Note: the PDK is modified. The flow below ran on IHP SG13G2 with a modified .lib file, in which the cells' delays, pin capacitances and power were randomly rescaled. The results are therefore not those of the original IHP SG13G2. The other PDK files (.lef, .gds, wire RC) are unchanged.

**config.mk**
```make
export PLATFORM = ihp-sg13g2
export DESIGN_NAME = apb_slave_regbank_flat
export DESIGN_NICKNAME = d
export VERILOG_FILES = /design/src/rtl/apb_slave_regbank_if.sv /design/src/rtl/apb_slave_regbank.sv /design/src/flat_wrapper.sv
export SDC_FILE = /design/constraint.sdc
export NUM_CORES = 2
export LEC_CHECK = 0
export ABC_AREA = 0
export BUFFER_PORTS_ARGS = -buffer_cell sg13g2_buf_2
export CAP_MARGIN = 20
export CORE_UTILIZATION = 45
export DETAILED_ROUTE_END_ITERATION = 8
export LIB_FILES = /design/modified/sg13g2_stdcell_typ_1p20V_25C.lib
export PLACE_DENSITY_LB_ADDON = 0.2
export SYNTH_ARGS = -nofsm -noshare
export SYNTH_HDL_FRONTEND = slang
export SYNTH_SLANG_ARGS = --single-unit
```
**constraint.sdc**
```tcl
create_clock -name pclk -period 1.5 [get_ports pclk]
set_clock_uncertainty 0.15 [all_clocks]
set_input_delay 0.15 -clock pclk [delete_from_list [all_inputs] [get_ports pclk]]
set_output_delay 0.15 -clock pclk [all_outputs]
set_load 0.01 [all_outputs]
```
**src/rtl/apb_slave_regbank_if.sv**
```systemverilog
// apb_slave_regbank_if: APB bus signals between a master and the register-bank slave
interface apb_slave_regbank_if #(
  parameter int NUM_SLAVES = 3,
  parameter int ADDR_WIDTH = 32,
  parameter int DATA_WIDTH = 32
);
  logic [NUM_SLAVES-1:0]   psel;
  logic                    penable;
  logic                    pwrite;
  logic [ADDR_WIDTH-1:0]   paddr;
  logic [DATA_WIDTH-1:0]   pwdata;
  logic [DATA_WIDTH/8-1:0] pstrb;
  logic [DATA_WIDTH-1:0]   prdata;
  logic                    pready;
  logic                    pslverr;
  modport master (output psel, penable, pwrite, paddr, pwdata, pstrb, input prdata, pready, pslverr);
  modport slave  (input psel, penable, pwrite, paddr, pwdata, pstrb, output prdata, pready, pslverr);
endinterface

```
**src/rtl/apb_slave_regbank.sv**
```systemverilog
// apb_slave_regbank: APB slave with NUM_SLAVES independent register banks, wait states, byte strobes and error responses
module apb_slave_regbank #(
  parameter int                          NUM_SLAVES  = 3,
  parameter int                          ADDR_WIDTH  = 32,
  parameter int                          DATA_WIDTH  = 32,
  parameter int                          DEPTH       = 16,
  parameter int                          WAIT_CYCLES = 0,
  parameter logic [DATA_WIDTH-1:0]       RESET_VALUE = '0
) (
  input logic pclk,
  input logic presetn,
  apb_slave_regbank_if.slave bus
);
  localparam int NB  = DATA_WIDTH / 8;
  localparam int LSB = $clog2(NB);
  localparam int IW  = $clog2(DEPTH);
  localparam int SW  = NUM_SLAVES > 1 ? $clog2(NUM_SLAVES) : 1;
  typedef enum logic {IDLE, ACCESS} state_t;
  state_t                state;
  logic [3:0]            cnt;
  logic [DATA_WIDTH-1:0] mem [NUM_SLAVES][DEPTH];
  logic [SW-1:0]         sel;
  logic [IW-1:0]         word;
  logic                  onehot, err, ready, wr_en;
  always_comb begin
    sel = '0;
    for (int i = 0; i < NUM_SLAVES; i++) sel = bus.psel[i] ? SW'(i) : sel;
  end
  assign word   = bus.paddr[LSB +: IW];
  assign onehot = (bus.psel != '0) && ((bus.psel & (bus.psel - 1'b1)) == '0);
  assign err    = !onehot || (bus.paddr[LSB-1:0] != '0) || ((bus.paddr >> (LSB + IW)) != '0);
  // pready depends only on registered state, never on live inputs
  assign ready  = (state == ACCESS) && (cnt == 4'd0);
  assign wr_en  = ready && bus.penable && bus.pwrite && !err;
  assign bus.pready  = ready;
  assign bus.pslverr = ready && err;
  assign bus.prdata  = (ready && !bus.pwrite && !err) ? mem[sel][word] : '0;
  always_ff @(posedge pclk or negedge presetn)
    if (!presetn) begin
      state <= IDLE;
      cnt   <= '0;
    end else if (state == IDLE) begin
      if (|bus.psel && !bus.penable) begin
        state <= ACCESS;
        cnt   <= 4'(WAIT_CYCLES);
      end
    end else if (!(|bus.psel)) state <= IDLE;
    else if (cnt != 4'd0) cnt <= cnt - 4'd1;
    else if (bus.penable) state <= IDLE;
  always_ff @(posedge pclk or negedge presetn)
    if (!presetn) begin
      for (int s = 0; s < NUM_SLAVES; s++)
        for (int w = 0; w < DEPTH; w++) mem[s][w] <= RESET_VALUE;
    end else if (wr_en) begin
      for (int b = 0; b < NB; b++)
        if (bus.pstrb[b]) mem[sel][word][8*b +: 8] <= bus.pwdata[8*b +: 8];
    end
endmodule

```
**src/flat_wrapper.sv**
```systemverilog
// flat-port wrapper written by rule: the top's interface ports become plain ports
module apb_slave_regbank_flat 
#(
  parameter int                          NUM_SLAVES  = 3,
  parameter int                          ADDR_WIDTH  = 32,
  parameter int                          DATA_WIDTH  = 32,
  parameter int                          DEPTH       = 16,
  parameter int                          WAIT_CYCLES = 0,
  parameter logic [DATA_WIDTH-1:0]       RESET_VALUE = '0
)
  (pclk, presetn, bus_psel, bus_penable, bus_pwrite, bus_paddr, bus_pwdata, bus_pstrb, bus_prdata, bus_pready, bus_pslverr);
  apb_slave_regbank_if #(.NUM_SLAVES(NUM_SLAVES), .ADDR_WIDTH(ADDR_WIDTH), .DATA_WIDTH(DATA_WIDTH)) bus_i ();
  input logic pclk;
  input logic presetn;
  input wire logic [$bits(bus_i.psel)-1:0] bus_psel;
  input wire logic [$bits(bus_i.penable)-1:0] bus_penable;
  input wire logic [$bits(bus_i.pwrite)-1:0] bus_pwrite;
  input wire logic [$bits(bus_i.paddr)-1:0] bus_paddr;
  input wire logic [$bits(bus_i.pwdata)-1:0] bus_pwdata;
  input wire logic [$bits(bus_i.pstrb)-1:0] bus_pstrb;
  output wire logic [$bits(bus_i.prdata)-1:0] bus_prdata;
  output wire logic [$bits(bus_i.pready)-1:0] bus_pready;
  output wire logic [$bits(bus_i.pslverr)-1:0] bus_pslverr;
  assign bus_i.psel = bus_psel;
  assign bus_i.penable = bus_penable;
  assign bus_i.pwrite = bus_pwrite;
  assign bus_i.paddr = bus_paddr;
  assign bus_i.pwdata = bus_pwdata;
  assign bus_i.pstrb = bus_pstrb;
  assign bus_prdata = bus_i.prdata;
  assign bus_pready = bus_i.pready;
  assign bus_pslverr = bus_i.pslverr;
  apb_slave_regbank #(.NUM_SLAVES(NUM_SLAVES), .ADDR_WIDTH(ADDR_WIDTH), .DATA_WIDTH(DATA_WIDTH), .DEPTH(DEPTH), .WAIT_CYCLES(WAIT_CYCLES), .RESET_VALUE(RESET_VALUE)) u_core (.pclk(pclk), .presetn(presetn), .bus(bus_i));
endmodule
```
**ihp-sg13g2_excerpts/config.mk**
```make
# Excerpt of ihp-sg13g2/config.mk
# A value set with ?= is a default, which the design's own settings replace.
export DONT_USE_CELLS += \
sg13g2_lgcp_1 \
sg13g2_sighold \
sg13g2_slgcp_1 \
sg13g2_dfrbp_2
export IO_PLACER_V ?= Metal2
export IO_PLACER_H ?= Metal3
export MIN_ROUTING_LAYER    ?= Metal2
export MAX_ROUTING_LAYER    ?= Metal5
```
**ihp-sg13g2_excerpts/tech.lef**
```lef
# Excerpt of ihp-sg13g2/lef/sg13g2_tech.lef
LAYER Metal2
  TYPE ROUTING ;
  DIRECTION VERTICAL ;
  PITCH 0.48 ;
  WIDTH 0.20 ;
END Metal2
LAYER Metal3
  TYPE ROUTING ;
  DIRECTION HORIZONTAL ;
  PITCH 0.42 ;
  WIDTH 0.20 ;
END Metal3
LAYER Metal4
  TYPE ROUTING ;
  DIRECTION VERTICAL ;
  PITCH 0.48 ;
  WIDTH 0.20 ;
END Metal4
LAYER Metal5
  TYPE ROUTING ;
  DIRECTION HORIZONTAL ;
  PITCH 0.42 ;
  WIDTH 0.20 ;
END Metal5
# Excerpt of ihp-sg13g2/lef/sg13g2_stdcell.lef
SITE CoreSite
  CLASS CORE ;
  SIZE 0.48 BY 3.78 ;
END CoreSite
```
**ihp-sg13g2_excerpts/setRC.tcl**
```tcl
# Excerpt of ihp-sg13g2/setRC.tcl
# kohm/um and pF/um, for estimates until the routed wires are extracted.
set_layer_rc -layer Metal2 -resistance 2.53519E-03 -capacitance 1.69121E-04
set_layer_rc -layer Metal3 -resistance 1.54329E-03 -capacitance 1.82832E-04
set_layer_rc -layer Metal4 -resistance 6.31424E-04 -capacitance 1.66454E-04
set_layer_rc -layer Metal5 -resistance 6.84051E-04 -capacitance 8.57431E-05
set_wire_rc -signal -resistance 2.07259E-03 -capacitance 1.73072E-04
set_wire_rc -clock -resistance 2.48603E-03 -capacitance 1.44812E-04
```
**ihp-sg13g2_excerpts/modified/cells.lib**
```liberty
/* modified .lib (not the original values) */
/* An excerpt, not the whole library; the values are the modified ones that the flow read. It holds,
   for a selection of cell families, the type with the most instances after synthesis. It also
   covers part of the worst setup path after layout. Some of that path's arcs have their delay
   table, with only the index points near the path's slews and loads. Where several tables fit an
   arc's edges, the slowest sets its delay; tables that set no delay on this path are left out.
   Further tables are examples, with their first few index points only. Other cells, attributes and
   tables are omitted. */
/* /design/modified/sg13g2_stdcell_typ_1p20V_25C.lib (modified) */
library (sg13g2_stdcell_typ_1p20V_25C) {
  delay_model : table_lookup;
  capacitive_load_unit (1,pf);
  leakage_power_unit : "1pW";
  time_unit : "1ns";
  voltage_unit : "1V";
  input_threshold_pct_fall : 50;
  input_threshold_pct_rise : 50;
  nom_voltage : 1.2;
  output_threshold_pct_fall : 50;
  output_threshold_pct_rise : 50;
  slew_lower_threshold_pct_fall : 20;
  slew_lower_threshold_pct_rise : 20;
  slew_upper_threshold_pct_fall : 80;
  slew_upper_threshold_pct_rise : 80;
  power_lut_template (POWER_7x7ds1) {
    variable_1 : input_transition_time;
    variable_2 : total_output_net_capacitance;
  }
  lu_table_template (TIMING_DELAY_7x7ds1) {
    variable_1 : input_net_transition;
    variable_2 : total_output_net_capacitance;
  }
  power_lut_template (passive_POWER_7x1ds1) {
    variable_1 : input_transition_time;
  }
  cell (sg13g2_a21oi_1) {
    area : 9.072;
    cell_leakage_power : 144.241;
    pin (Y) {
      direction : "output";
      function : "!((A1*A2)+B1)";
      max_capacitance : 0.3;
    }
    pin (A1) {
      direction : "input";
      capacitance : 0.00295364;
    }
    pin (A2) {
      direction : "input";
      capacitance : 0.0029885;
    }
    pin (B1) {
      direction : "input";
      capacitance : 0.00282072;
    }
  }
  cell (sg13g2_a221oi_1) {
    area : 14.5152;
    pin (Y) {
      direction : "output";
      function : "!((A1*A2)+(B1*B2)+C1)";
      max_capacitance : 0.3;
      timing () {
        related_pin : "B2";
        timing_sense : negative_unate;
        timing_type : combinational;
        when : "(A1 * !A2 * B1 * !C1)";
        cell_rise (TIMING_DELAY_7x7ds1) {
          index_1 ("0.0186, 0.0966, 0.174");
          index_2 ("0.001, 0.0234");
          values ( \
            "0.115923, 0.331452", \
            "0.147168, 0.364597", \
            "0.170088, 0.393488" \
          );
        }
      }
    }
    pin (A1) {
      direction : "input";
      capacitance : 0.00290722;
    }
    pin (A2) {
      direction : "input";
      capacitance : 0.00294242;
    }
    pin (B1) {
      direction : "input";
      capacitance : 0.00286604;
    }
    pin (B2) {
      direction : "input";
      capacitance : 0.00296018;
    }
    pin (C1) {
      direction : "input";
      capacitance : 0.00279878;
    }
  }
  cell (sg13g2_and2_1) {
    area : 9.072;
    cell_leakage_power : 129.353;
    pin (X) {
      direction : "output";
      function : "(A*B)";
      max_capacitance : 0.3;
      timing () {
        related_pin : "A";
        timing_sense : positive_unate;
        timing_type : combinational;
        cell_rise (TIMING_DELAY_7x7ds1) {
          index_1 ("0.0186, 0.0966");
          index_2 ("0.001, 0.0234, 0.039");
          values ( \
            "0.0689494, 0.140485, 0.185936", \
            "0.102427, 0.174975, 0.220347" \
          );
        }
      }
    }
    pin (A) {
      direction : "input";
      capacitance : 0.00223745;
    }
    pin (B) {
      direction : "input";
      capacitance : 0.00223179;
    }
  }
  cell (sg13g2_buf_1) {
    area : 7.2576;
    cell_leakage_power : 143.412;
    pin (X) {
      direction : "output";
      function : "A";
      max_capacitance : 0.3;
      internal_power () {
        related_pin : "A";
        rise_power (POWER_7x7ds1) {
          index_1 ("0.0186, 0.0966, 0.174");
          index_2 ("0.001, 0.0234");
          values ( \
            "0.00365723, 0.00391963", \
            "0.00348355, 0.00369863", \
            "0.00350787, 0.00366564" \
          );
        }
      }
    }
    pin (A) {
      direction : "input";
      capacitance : 0.00181071;
    }
  }
  cell (sg13g2_buf_4) {
    area : 14.5152;
    pin (X) {
      direction : "output";
      function : "A";
      max_capacitance : 1.2;
      timing () {
        related_pin : "A";
        timing_sense : positive_unate;
        timing_type : combinational;
        cell_rise (TIMING_DELAY_7x7ds1) {
          index_1 ("0.0186, 0.0966");
          index_2 ("0.001, 0.0936");
          values ( \
            "0.0552729, 0.114248", \
            "0.0877984, 0.147696" \
          );
        }
      }
    }
    pin (A) {
      direction : "input";
      capacitance : 0.00296172;
    }
  }
  cell (sg13g2_dfrbpq_1) {
    area : 48.9888;
    cell_leakage_power : 546.252;
    pin (Q) {
      direction : "output";
      function : "IQ";
      max_capacitance : 0.3;
      timing () {
        related_pin : "CLK";
        timing_sense : non_unate;
        timing_type : rising_edge;
        cell_rise (TIMING_DELAY_7x7ds1) {
          index_1 ("0.0186, 0.0966");
          index_2 ("0.001, 0.0234");
          values ( \
            "0.168817, 0.23928", \
            "0.209394, 0.280478" \
          );
        }
      }
    }
    pin (CLK) {
      direction : "input";
      capacitance : 0.00235423;
      internal_power () {
        rise_power (passive_POWER_7x1ds1) {
          index_1 ("0.0186, 0.0966");
          values ( \
            "0.0100526, 0.00970106" \
          );
        }
      }
    }
    pin (D) {
      direction : "input";
      capacitance : 0.00120668;
    }
    pin (RESET_B) {
      direction : "input";
      capacitance : 0.00432366;
    }
    ff (IQ,IQN) {
      clear : "RESET_B'";
      clocked_on : "CLK";
      next_state : "D";
    }
  }
  cell (sg13g2_inv_1) {
    area : 5.4432;
    cell_leakage_power : 90.7246;
    pin (Y) {
      direction : "output";
      function : "!(A)";
      max_capacitance : 0.3;
      timing () {
        related_pin : "A";
        timing_sense : negative_unate;
        timing_type : combinational;
        cell_rise (TIMING_DELAY_7x7ds1) {
          index_1 ("0.0186, 0.0966, 0.174");
          index_2 ("0.001, 0.0234, 0.039");
          values ( \
            "0.0187139, 0.0772562, 0.116605", \
            "0.0362484, 0.115915, 0.156831", \
            "0.045008, 0.146537, 0.192226" \
          );
        }
      }
    }
    pin (A) {
      direction : "input";
      capacitance : 0.00249468;
    }
  }
  cell (sg13g2_mux2_1) {
    area : 18.144;
    cell_leakage_power : 379.362;
    pin (X) {
      direction : "output";
      function : "(!S*A0)+(S*A1)";
      max_capacitance : 0.3;
      timing () {
        related_pin : "A0";
        timing_sense : positive_unate;
        timing_type : combinational;
        cell_rise (TIMING_DELAY_7x7ds1) {
          index_1 ("0.0186, 0.0966");
          index_2 ("0.001, 0.0234");
          values ( \
            "0.0723191, 0.136964", \
            "0.104828, 0.169777" \
          );
        }
      }
      internal_power () {
        related_pin : "S";
        rise_power (POWER_7x7ds1) {
          index_1 ("0.0186, 0.0966");
          index_2 ("0.001, 0.0234, 0.039");
          values ( \
            "0.00535529, 0.00557985, 0.00559607", \
            "0.0053014, 0.00551457, 0.00554903" \
          );
        }
      }
    }
    pin (A0) {
      direction : "input";
      capacitance : 0.00241908;
    }
    pin (A1) {
      direction : "input";
      capacitance : 0.00250961;
    }
    pin (S) {
      direction : "input";
      capacitance : 0.00439377;
    }
  }
  cell (sg13g2_nand2_2) {
    area : 10.8864;
    cell_leakage_power : 187.896;
    pin (Y) {
      direction : "output";
      function : "!(A*B)";
      max_capacitance : 0.6;
    }
    pin (A) {
      direction : "input";
      capacitance : 0.0044733;
    }
    pin (B) {
      direction : "input";
      capacitance : 0.0045705;
    }
  }
  cell (sg13g2_nand2b_1) {
    area : 9.072;
    pin (Y) {
      direction : "output";
      function : "!(!A_N*B)";
      max_capacitance : 0.3;
      timing () {
        related_pin : "B";
        timing_sense : negative_unate;
        timing_type : combinational;
        cell_fall (TIMING_DELAY_7x7ds1) {
          index_1 ("0.174, 0.3294");
          index_2 ("0.001, 0.0234");
          values ( \
            "0.0769344, 0.202808", \
            "0.0958876, 0.254765" \
          );
        }
      }
    }
    pin (A_N) {
      direction : "input";
      capacitance : 0.00179374;
    }
    pin (B) {
      direction : "input";
      capacitance : 0.0024203;
    }
  }
  cell (sg13g2_nor2_1) {
    area : 7.2576;
    cell_leakage_power : 114.434;
    pin (Y) {
      direction : "output";
      function : "!(A+B)";
      max_capacitance : 0.3;
      timing () {
        related_pin : "A";
        timing_sense : negative_unate;
        timing_type : combinational;
        cell_rise (TIMING_DELAY_7x7ds1) {
          index_1 ("0.0186, 0.0966");
          index_2 ("0.001, 0.0234, 0.039");
          values ( \
            "0.0327194, 0.134875, 0.204903", \
            "0.0511763, 0.159151, 0.229414" \
          );
        }
      }
    }
    pin (A) {
      direction : "input";
      capacitance : 0.00282783;
    }
    pin (B) {
      direction : "input";
      capacitance : 0.00271473;
    }
  }
  cell (sg13g2_o21ai_1) {
    area : 9.072;
    cell_leakage_power : 197.558;
    pin (Y) {
      direction : "output";
      function : "!((A1+A2)*B1)";
      max_capacitance : 0.3;
      timing () {
        related_pin : "A2";
        timing_sense : negative_unate;
        timing_type : combinational;
        cell_rise (TIMING_DELAY_7x7ds1) {
          index_1 ("0.0186, 0.0966");
          index_2 ("0.001, 0.0234");
          values ( \
            "0.0660867, 0.244491", \
            "0.0993241, 0.284751" \
          );
        }
      }
    }
    pin (A1) {
      direction : "input";
      capacitance : 0.00357384;
    }
    pin (A2) {
      direction : "input";
      capacitance : 0.00354104;
    }
    pin (B1) {
      direction : "input";
      capacitance : 0.00340221;
    }
  }
  cell (sg13g2_or2_1) {
    area : 9.072;
    cell_leakage_power : 129.831;
    pin (X) {
      direction : "output";
      function : "(A+B)";
      max_capacitance : 0.3;
      timing () {
        related_pin : "A";
        timing_sense : positive_unate;
        timing_type : combinational;
        cell_rise (TIMING_DELAY_7x7ds1) {
          index_1 ("0.0186, 0.0966, 0.174");
          index_2 ("0.001, 0.0234");
          values ( \
            "0.060876, 0.132128", \
            "0.101013, 0.17283", \
            "0.126897, 0.199653" \
          );
        }
      }
    }
    pin (A) {
      direction : "input";
      capacitance : 0.00254281;
    }
    pin (B) {
      direction : "input";
      capacitance : 0.00236603;
    }
  }
  cell (sg13g2_xor2_1) {
    area : 14.5152;
    cell_leakage_power : 144.157;
    pin (X) {
      direction : "output";
      function : "(A^B)";
      max_capacitance : 0.3;
      timing () {
        related_pin : "A";
        timing_sense : non_unate;
        timing_type : combinational;
        cell_rise (TIMING_DELAY_7x7ds1) {
          index_1 ("0.0186, 0.0966, 0.174");
          index_2 ("0.001, 0.0234");
          values ( \
            "0.0416956, 0.135374", \
            "0.0620111, 0.158875", \
            "0.0744435, 0.178657" \
          );
        }
      }
    }
    pin (A) {
      direction : "input";
      capacitance : 0.00580272;
    }
    pin (B) {
      direction : "input";
      capacitance : 0.00518697;
    }
  }
}
```
The following results are with the modified .lib, not the original.
; The excerpt's cells in the synthesized netlist
[synth_cell_usage]
columns = lib_cell, n, area_um2
row1 = mux2_1, 1658, 30082.8
row2 = dfrbpq_1, 1541, 75491.7
row3 = buf_1, 254, 1843.4
row4 = buf_4, 155, 2249.9
row5 = nand2_2, 155, 1687.4
row6 = a21oi_1, 94, 852.8
row7 = o21ai_1, 87, 789.3
row8 = nor2_1, 87, 631.4
row9 = a221oi_1, 47, 682.2
row10 = and2_1, 35, 317.5
row11 = nand2b_1, 30, 272.2
row12 = inv_1, 22, 119.8
row13 = or2_1, 11, 99.8
row14 = xor2_1, 1, 14.5
row15 = other types (20), 773, 19363.1
row16 = all cells, 4950, 134497.7

; Worst setup path after layout, arc by arc
; Loads are pin plus wire capacitance. Wire resistance can move a delay away from a plain table lookup.
[layout_launch]
kind = input -> output
port_arrival_ns = 0.1500
[layout_path_arcs]
columns = lib_cell, pins, edge_in_out, wire_delay_in_ns, input_transition_ns, load_pF, arc_delay_ns, out_arrival_ns
row1 = buf_2, A->X, rise->rise, 0.0001, 0.0002, 0.0423, 0.0852, 0.2354
row2 = buf_2, A->X, rise->rise, 0.0016, 0.0739, 0.0422, 0.1134, 0.3504
row3 = buf_2, A->X, rise->rise, 0.0005, 0.0745, 0.0430, 0.1142, 0.4651
row4 = buf_2, A->X, rise->rise, 0.0024, 0.0755, 0.0240, 0.0925, 0.5600
row5 = buf_4, A->X, rise->rise, 0.0009, 0.0466, 0.0784, 0.1135, 0.6744
row6 = buf_2, A->X, rise->rise, 0.0034, 0.0736, 0.0103, 0.0756, 0.7534
row7 = and2_1, A->X, rise->rise, 0.0000, 0.0266, 0.0065, 0.0899, 0.8433
row8 = a21oi_1, B1->Y, rise->fall, 0.0001, 0.0404, 0.0050, 0.0418, 0.8852
row9 = buf_2, A->X, fall->fall, 0.0001, 0.0638, 0.0186, 0.0825, 0.9678
row10 = o21ai_1, A2->Y, fall->rise, 0.0006, 0.0323, 0.0159, 0.1910, 1.1594
row11 = nand2b_1, B->Y, rise->fall, 0.0005, 0.2171, 0.0040, 0.1000, 1.2599
row12 = a221oi_1, B2->Y, fall->rise, 0.0000, 0.0598, 0.0167, 0.2844, 1.5443
row13 = buf_2, A->X, rise->rise, 0.0004, 0.2872, 0.0096, 0.1229, 1.6676
row14 = buf_8, A->X, rise->rise, 0.0002, 0.0327, 0.0121, 0.0523, 1.7200
[layout_capture]
arrival_ns = 1.7201
t_required_ns = 1.2000
path_slack_ns = -0.5201

The following results are with the modified .lib, not the original.
==> reports/metrics.csv <==
metric;value;unit
critical path class;primary input to output port;
Leak;13050;nW
largest net degree at the start of global routing;17;
syn nets;5025;
worst vdd ir;7.939;mV
YS warnings;1;
Initial Utilization;0.4524;
register area share after synthesis;0.5613;
die area;338400;um2
first-pass GRT wire length;425500;um
Area Growth Syn to Fin;14.59;%
mapped cell area;134500;um2
commonest non-fill, non-tap cells in the layout;mux2_1, dfrbpq_1, buf_1;
Rows;144;
Worst Slack Setup Final;-0.5201;ns
Detail Placement HPWL;228100;um
Max FO, Critical Path;7;
Slew @ Worst Pin;0.3585;ns
I/O pin cnt;109;
total gr overflow;0;
clock sinks;1541;
Worst Hold Class;primary input to flip-flop;
Unique masters post-synth;34;
max-fanout violation count;1;
total of max-cap violations;0;
CTS H-tree depth;5;
Final Max Slew Viols;0;
initial antenna violation count;0;
CTS clk-pin slew, worst paths;0.02;ns
Routed Antenna Nets;0;
Die Span X;581.7;um
share of cells above drive strength 1;0.2020;
maximum clock path buffer count;4;
pre-CTS WS;-0.6457;ns
Final Util;0.5184;
max frequency;0.4950;GHz
vias per cell;7.166;
status;complete, but fails checks;
area post-placement;140000;um2
Nets;6358;
Arr. time, crit path;1.72;ns
total number of vias;45021;
1st-iter DRT viols;2312;
DRT Wirelength;298000;um
Setup Viol. Count Final;1493;
CTS Buf Count;242;
post-layout min period;2.020;ns
Final Hold Viols;0;
unrepaired setup endpoints after global routing;true;
die height;581.7;um
DR pass1 iterations;5;
Worst setup SP type;primary input;
Post-Synthesis Cells;4950;
Skew-Pair Late Insertion Delay;0.31;ns
Port Buf Inserts;108;
Yosys reg bits;1541;
violated checks;max-fanout violations, negative setup slack;
wire per inst;47.43;um
Mean Syn Cell Area;27.17;um2
final worst path period share;1.347;
Clock Tree Root;buf_16;
Worst setup EP type;output port;
CTS tree;done;
Diodes inserted;0;
Tot GR Track Use;0.1111;
commonest non-fill, non-tap cell in the layout;mux2_1;
RD Place Congestion;0.4687;
post-route cell area;154100;um2
vias in the first global route;50059;
Core Footprint;297300;um2
drc violations;0;
relative slew slack;0.8570;
TAP cells;0;
pwr dens;520.2;nW/um2
critical path required time;1.20;ns
setup TNS;-110.35;ns
sequential cells by signal (all words and copies together), names as in the netlist:
signal        cells
u_core.mem     1536
u_core.cnt        4
u_core.state      1
power by group:
part           internal [mW]  switching (mW)
combinational           1.10            2.11
clock                   15.1            11.0
sequential              50.8         0.00916
total                   67.0            13.1
worst paths after layout:
kind	start	to	slack, ns	cells after the start
max	bus_psel[1]	bus_prdata[17]	-0.52	14
min	bus_pstrb[3]	u_core.mem[700]$_DFFE_PN0P_	0.15	7
max reg2reg	u_core.cnt[2]$_DFFE_PN0P_	u_core.mem[1207]$_DFFE_PN0P_	-0.16	12
min reg2reg	u_core.mem[1340]$_DFFE_PN0P_	u_core.mem[1340]$_DFFE_PN0P_	0.17	1
max in group asynchronous	presetn	u_core.mem[892]$_DFFE_PN0P_	0.24	6
min in group asynchronous	presetn	u_core.mem[246]$_DFFE_PN0P_	0.26	2
area by class of cell:
cell class              instances  area, um2
clock buffers                 244      11050
fillers                     15008     143200
flip-flops and latches       1541      75490
multi-input cells            2788      51450
inverters                      23      127.0
repair buffers               1687      16010
per-layer routing:
metal | up-vias | wire, um | part of all wire | track usage
Metal4 | 27 | 5681 | 0.019 | 0.002729
Metal5 | - | 685 | 0.0023 | 0.0006910
Metal1 | 22282 | - | - | -
Metal2 | 22067 | 150100 | 0.50 | 0.2518
Metal3 | 645 | 141600 | 0.48 | 0.1933
metrics by stage:
step                hold slack (ns)  power, mW  cells
finish                       0.1523      80.18   6283
global route                0.06631      81.93   6283
CTS                         0.06222      80.22   6269
detailed placement           0.1527      54.25   5981
global placement             0.1487      54.23   5981
floorplan                   0.07744      52.68   4950
critical path: stages:
cell and delay [ns]:
buf_2 0.09, buf_2 0.11, buf_2 0.11, buf_2 0.09
buf_4 0.11, buf_2 0.08, and2_1 0.09, a21oi_1 0.04
buf_2 0.08, o21ai_1 0.19, nand2b_1 0.10, a221oi_1 0.28
buf_2 0.12, buf_8 0.05
what timing repair did:
| item | in CTS | in global routing |
|---|---|---|
| resized for setup | 195 | 146 |
| hold buffers | 37 | 0 |
| setup endpoints to repair | 1555 | 1567 |
| endpoints found under the hold margin | 631 | 0 |
| pin swaps | 11 | 19 |
| setup buffers | 18 | 18 |
synth_stat cells:
cell type | n | area [um2]
nor2_1 | 87 | 631.4
buf_1 | 254 | 1843
dfrbpq_1 | 1541 | 75490
inv_2 | 1 | 7.258
nand3b_1 | 2 | 25.40
buf_16 | 12 | 544.3
o21ai_1 | 87 | 789.3
mux2_1 | 1658 | 30080
nor2b_1 | 14 | 127.0
nand3_1 | 5 | 45.36
nand2_1 | 89 | 645.9
xor2_1 | 1 | 14.52
buf_4 | 155 | 2250
a22oi_1 | 53 | 575.0
mux4_1 | 358 | 13640
nor4_1 | 8 | 87.09
buf_2 | 79 | 716.7
or4_1 | 2 | 29.03
buf_8 | 98 | 2312
nand2_2 | 155 | 1687
a21oi_1 | 94 | 852.8
nand4_1 | 3 | 32.66
nor2_2 | 21 | 228.6
and3_1 | 1 | 12.70
and4_1 | 1 | 14.52
nor3_2 | 5 | 81.65
a21o_1 | 12 | 152.4
nand2b_1 | 30 | 272.2
and2_1 | 35 | 317.5
a221oi_1 | 47 | 682.2
or3_1 | 1 | 12.70
inv_1 | 22 | 119.8
nor3_1 | 8 | 72.58
or2_1 | 11 | 99.79
kinds of logic (layout without fill, tap and decap cells):
family / after synthesis / count (layout) / share of synthesized area
XOR/XNOR: 1 / 1 / 0.0001079
AO/OA/AOI/OAI: 293 / 293 / 0.02269
buffers and inverters: 621 / 1954 / 0.05794
multiplexers: 2016 / 2016 / 0.3251
flip-flops: 1541 / 1541 / 0.5613
AND/OR/NAND/NOR: 478 / 478 / 0.03289
Power figures use the tool's default switching activity.
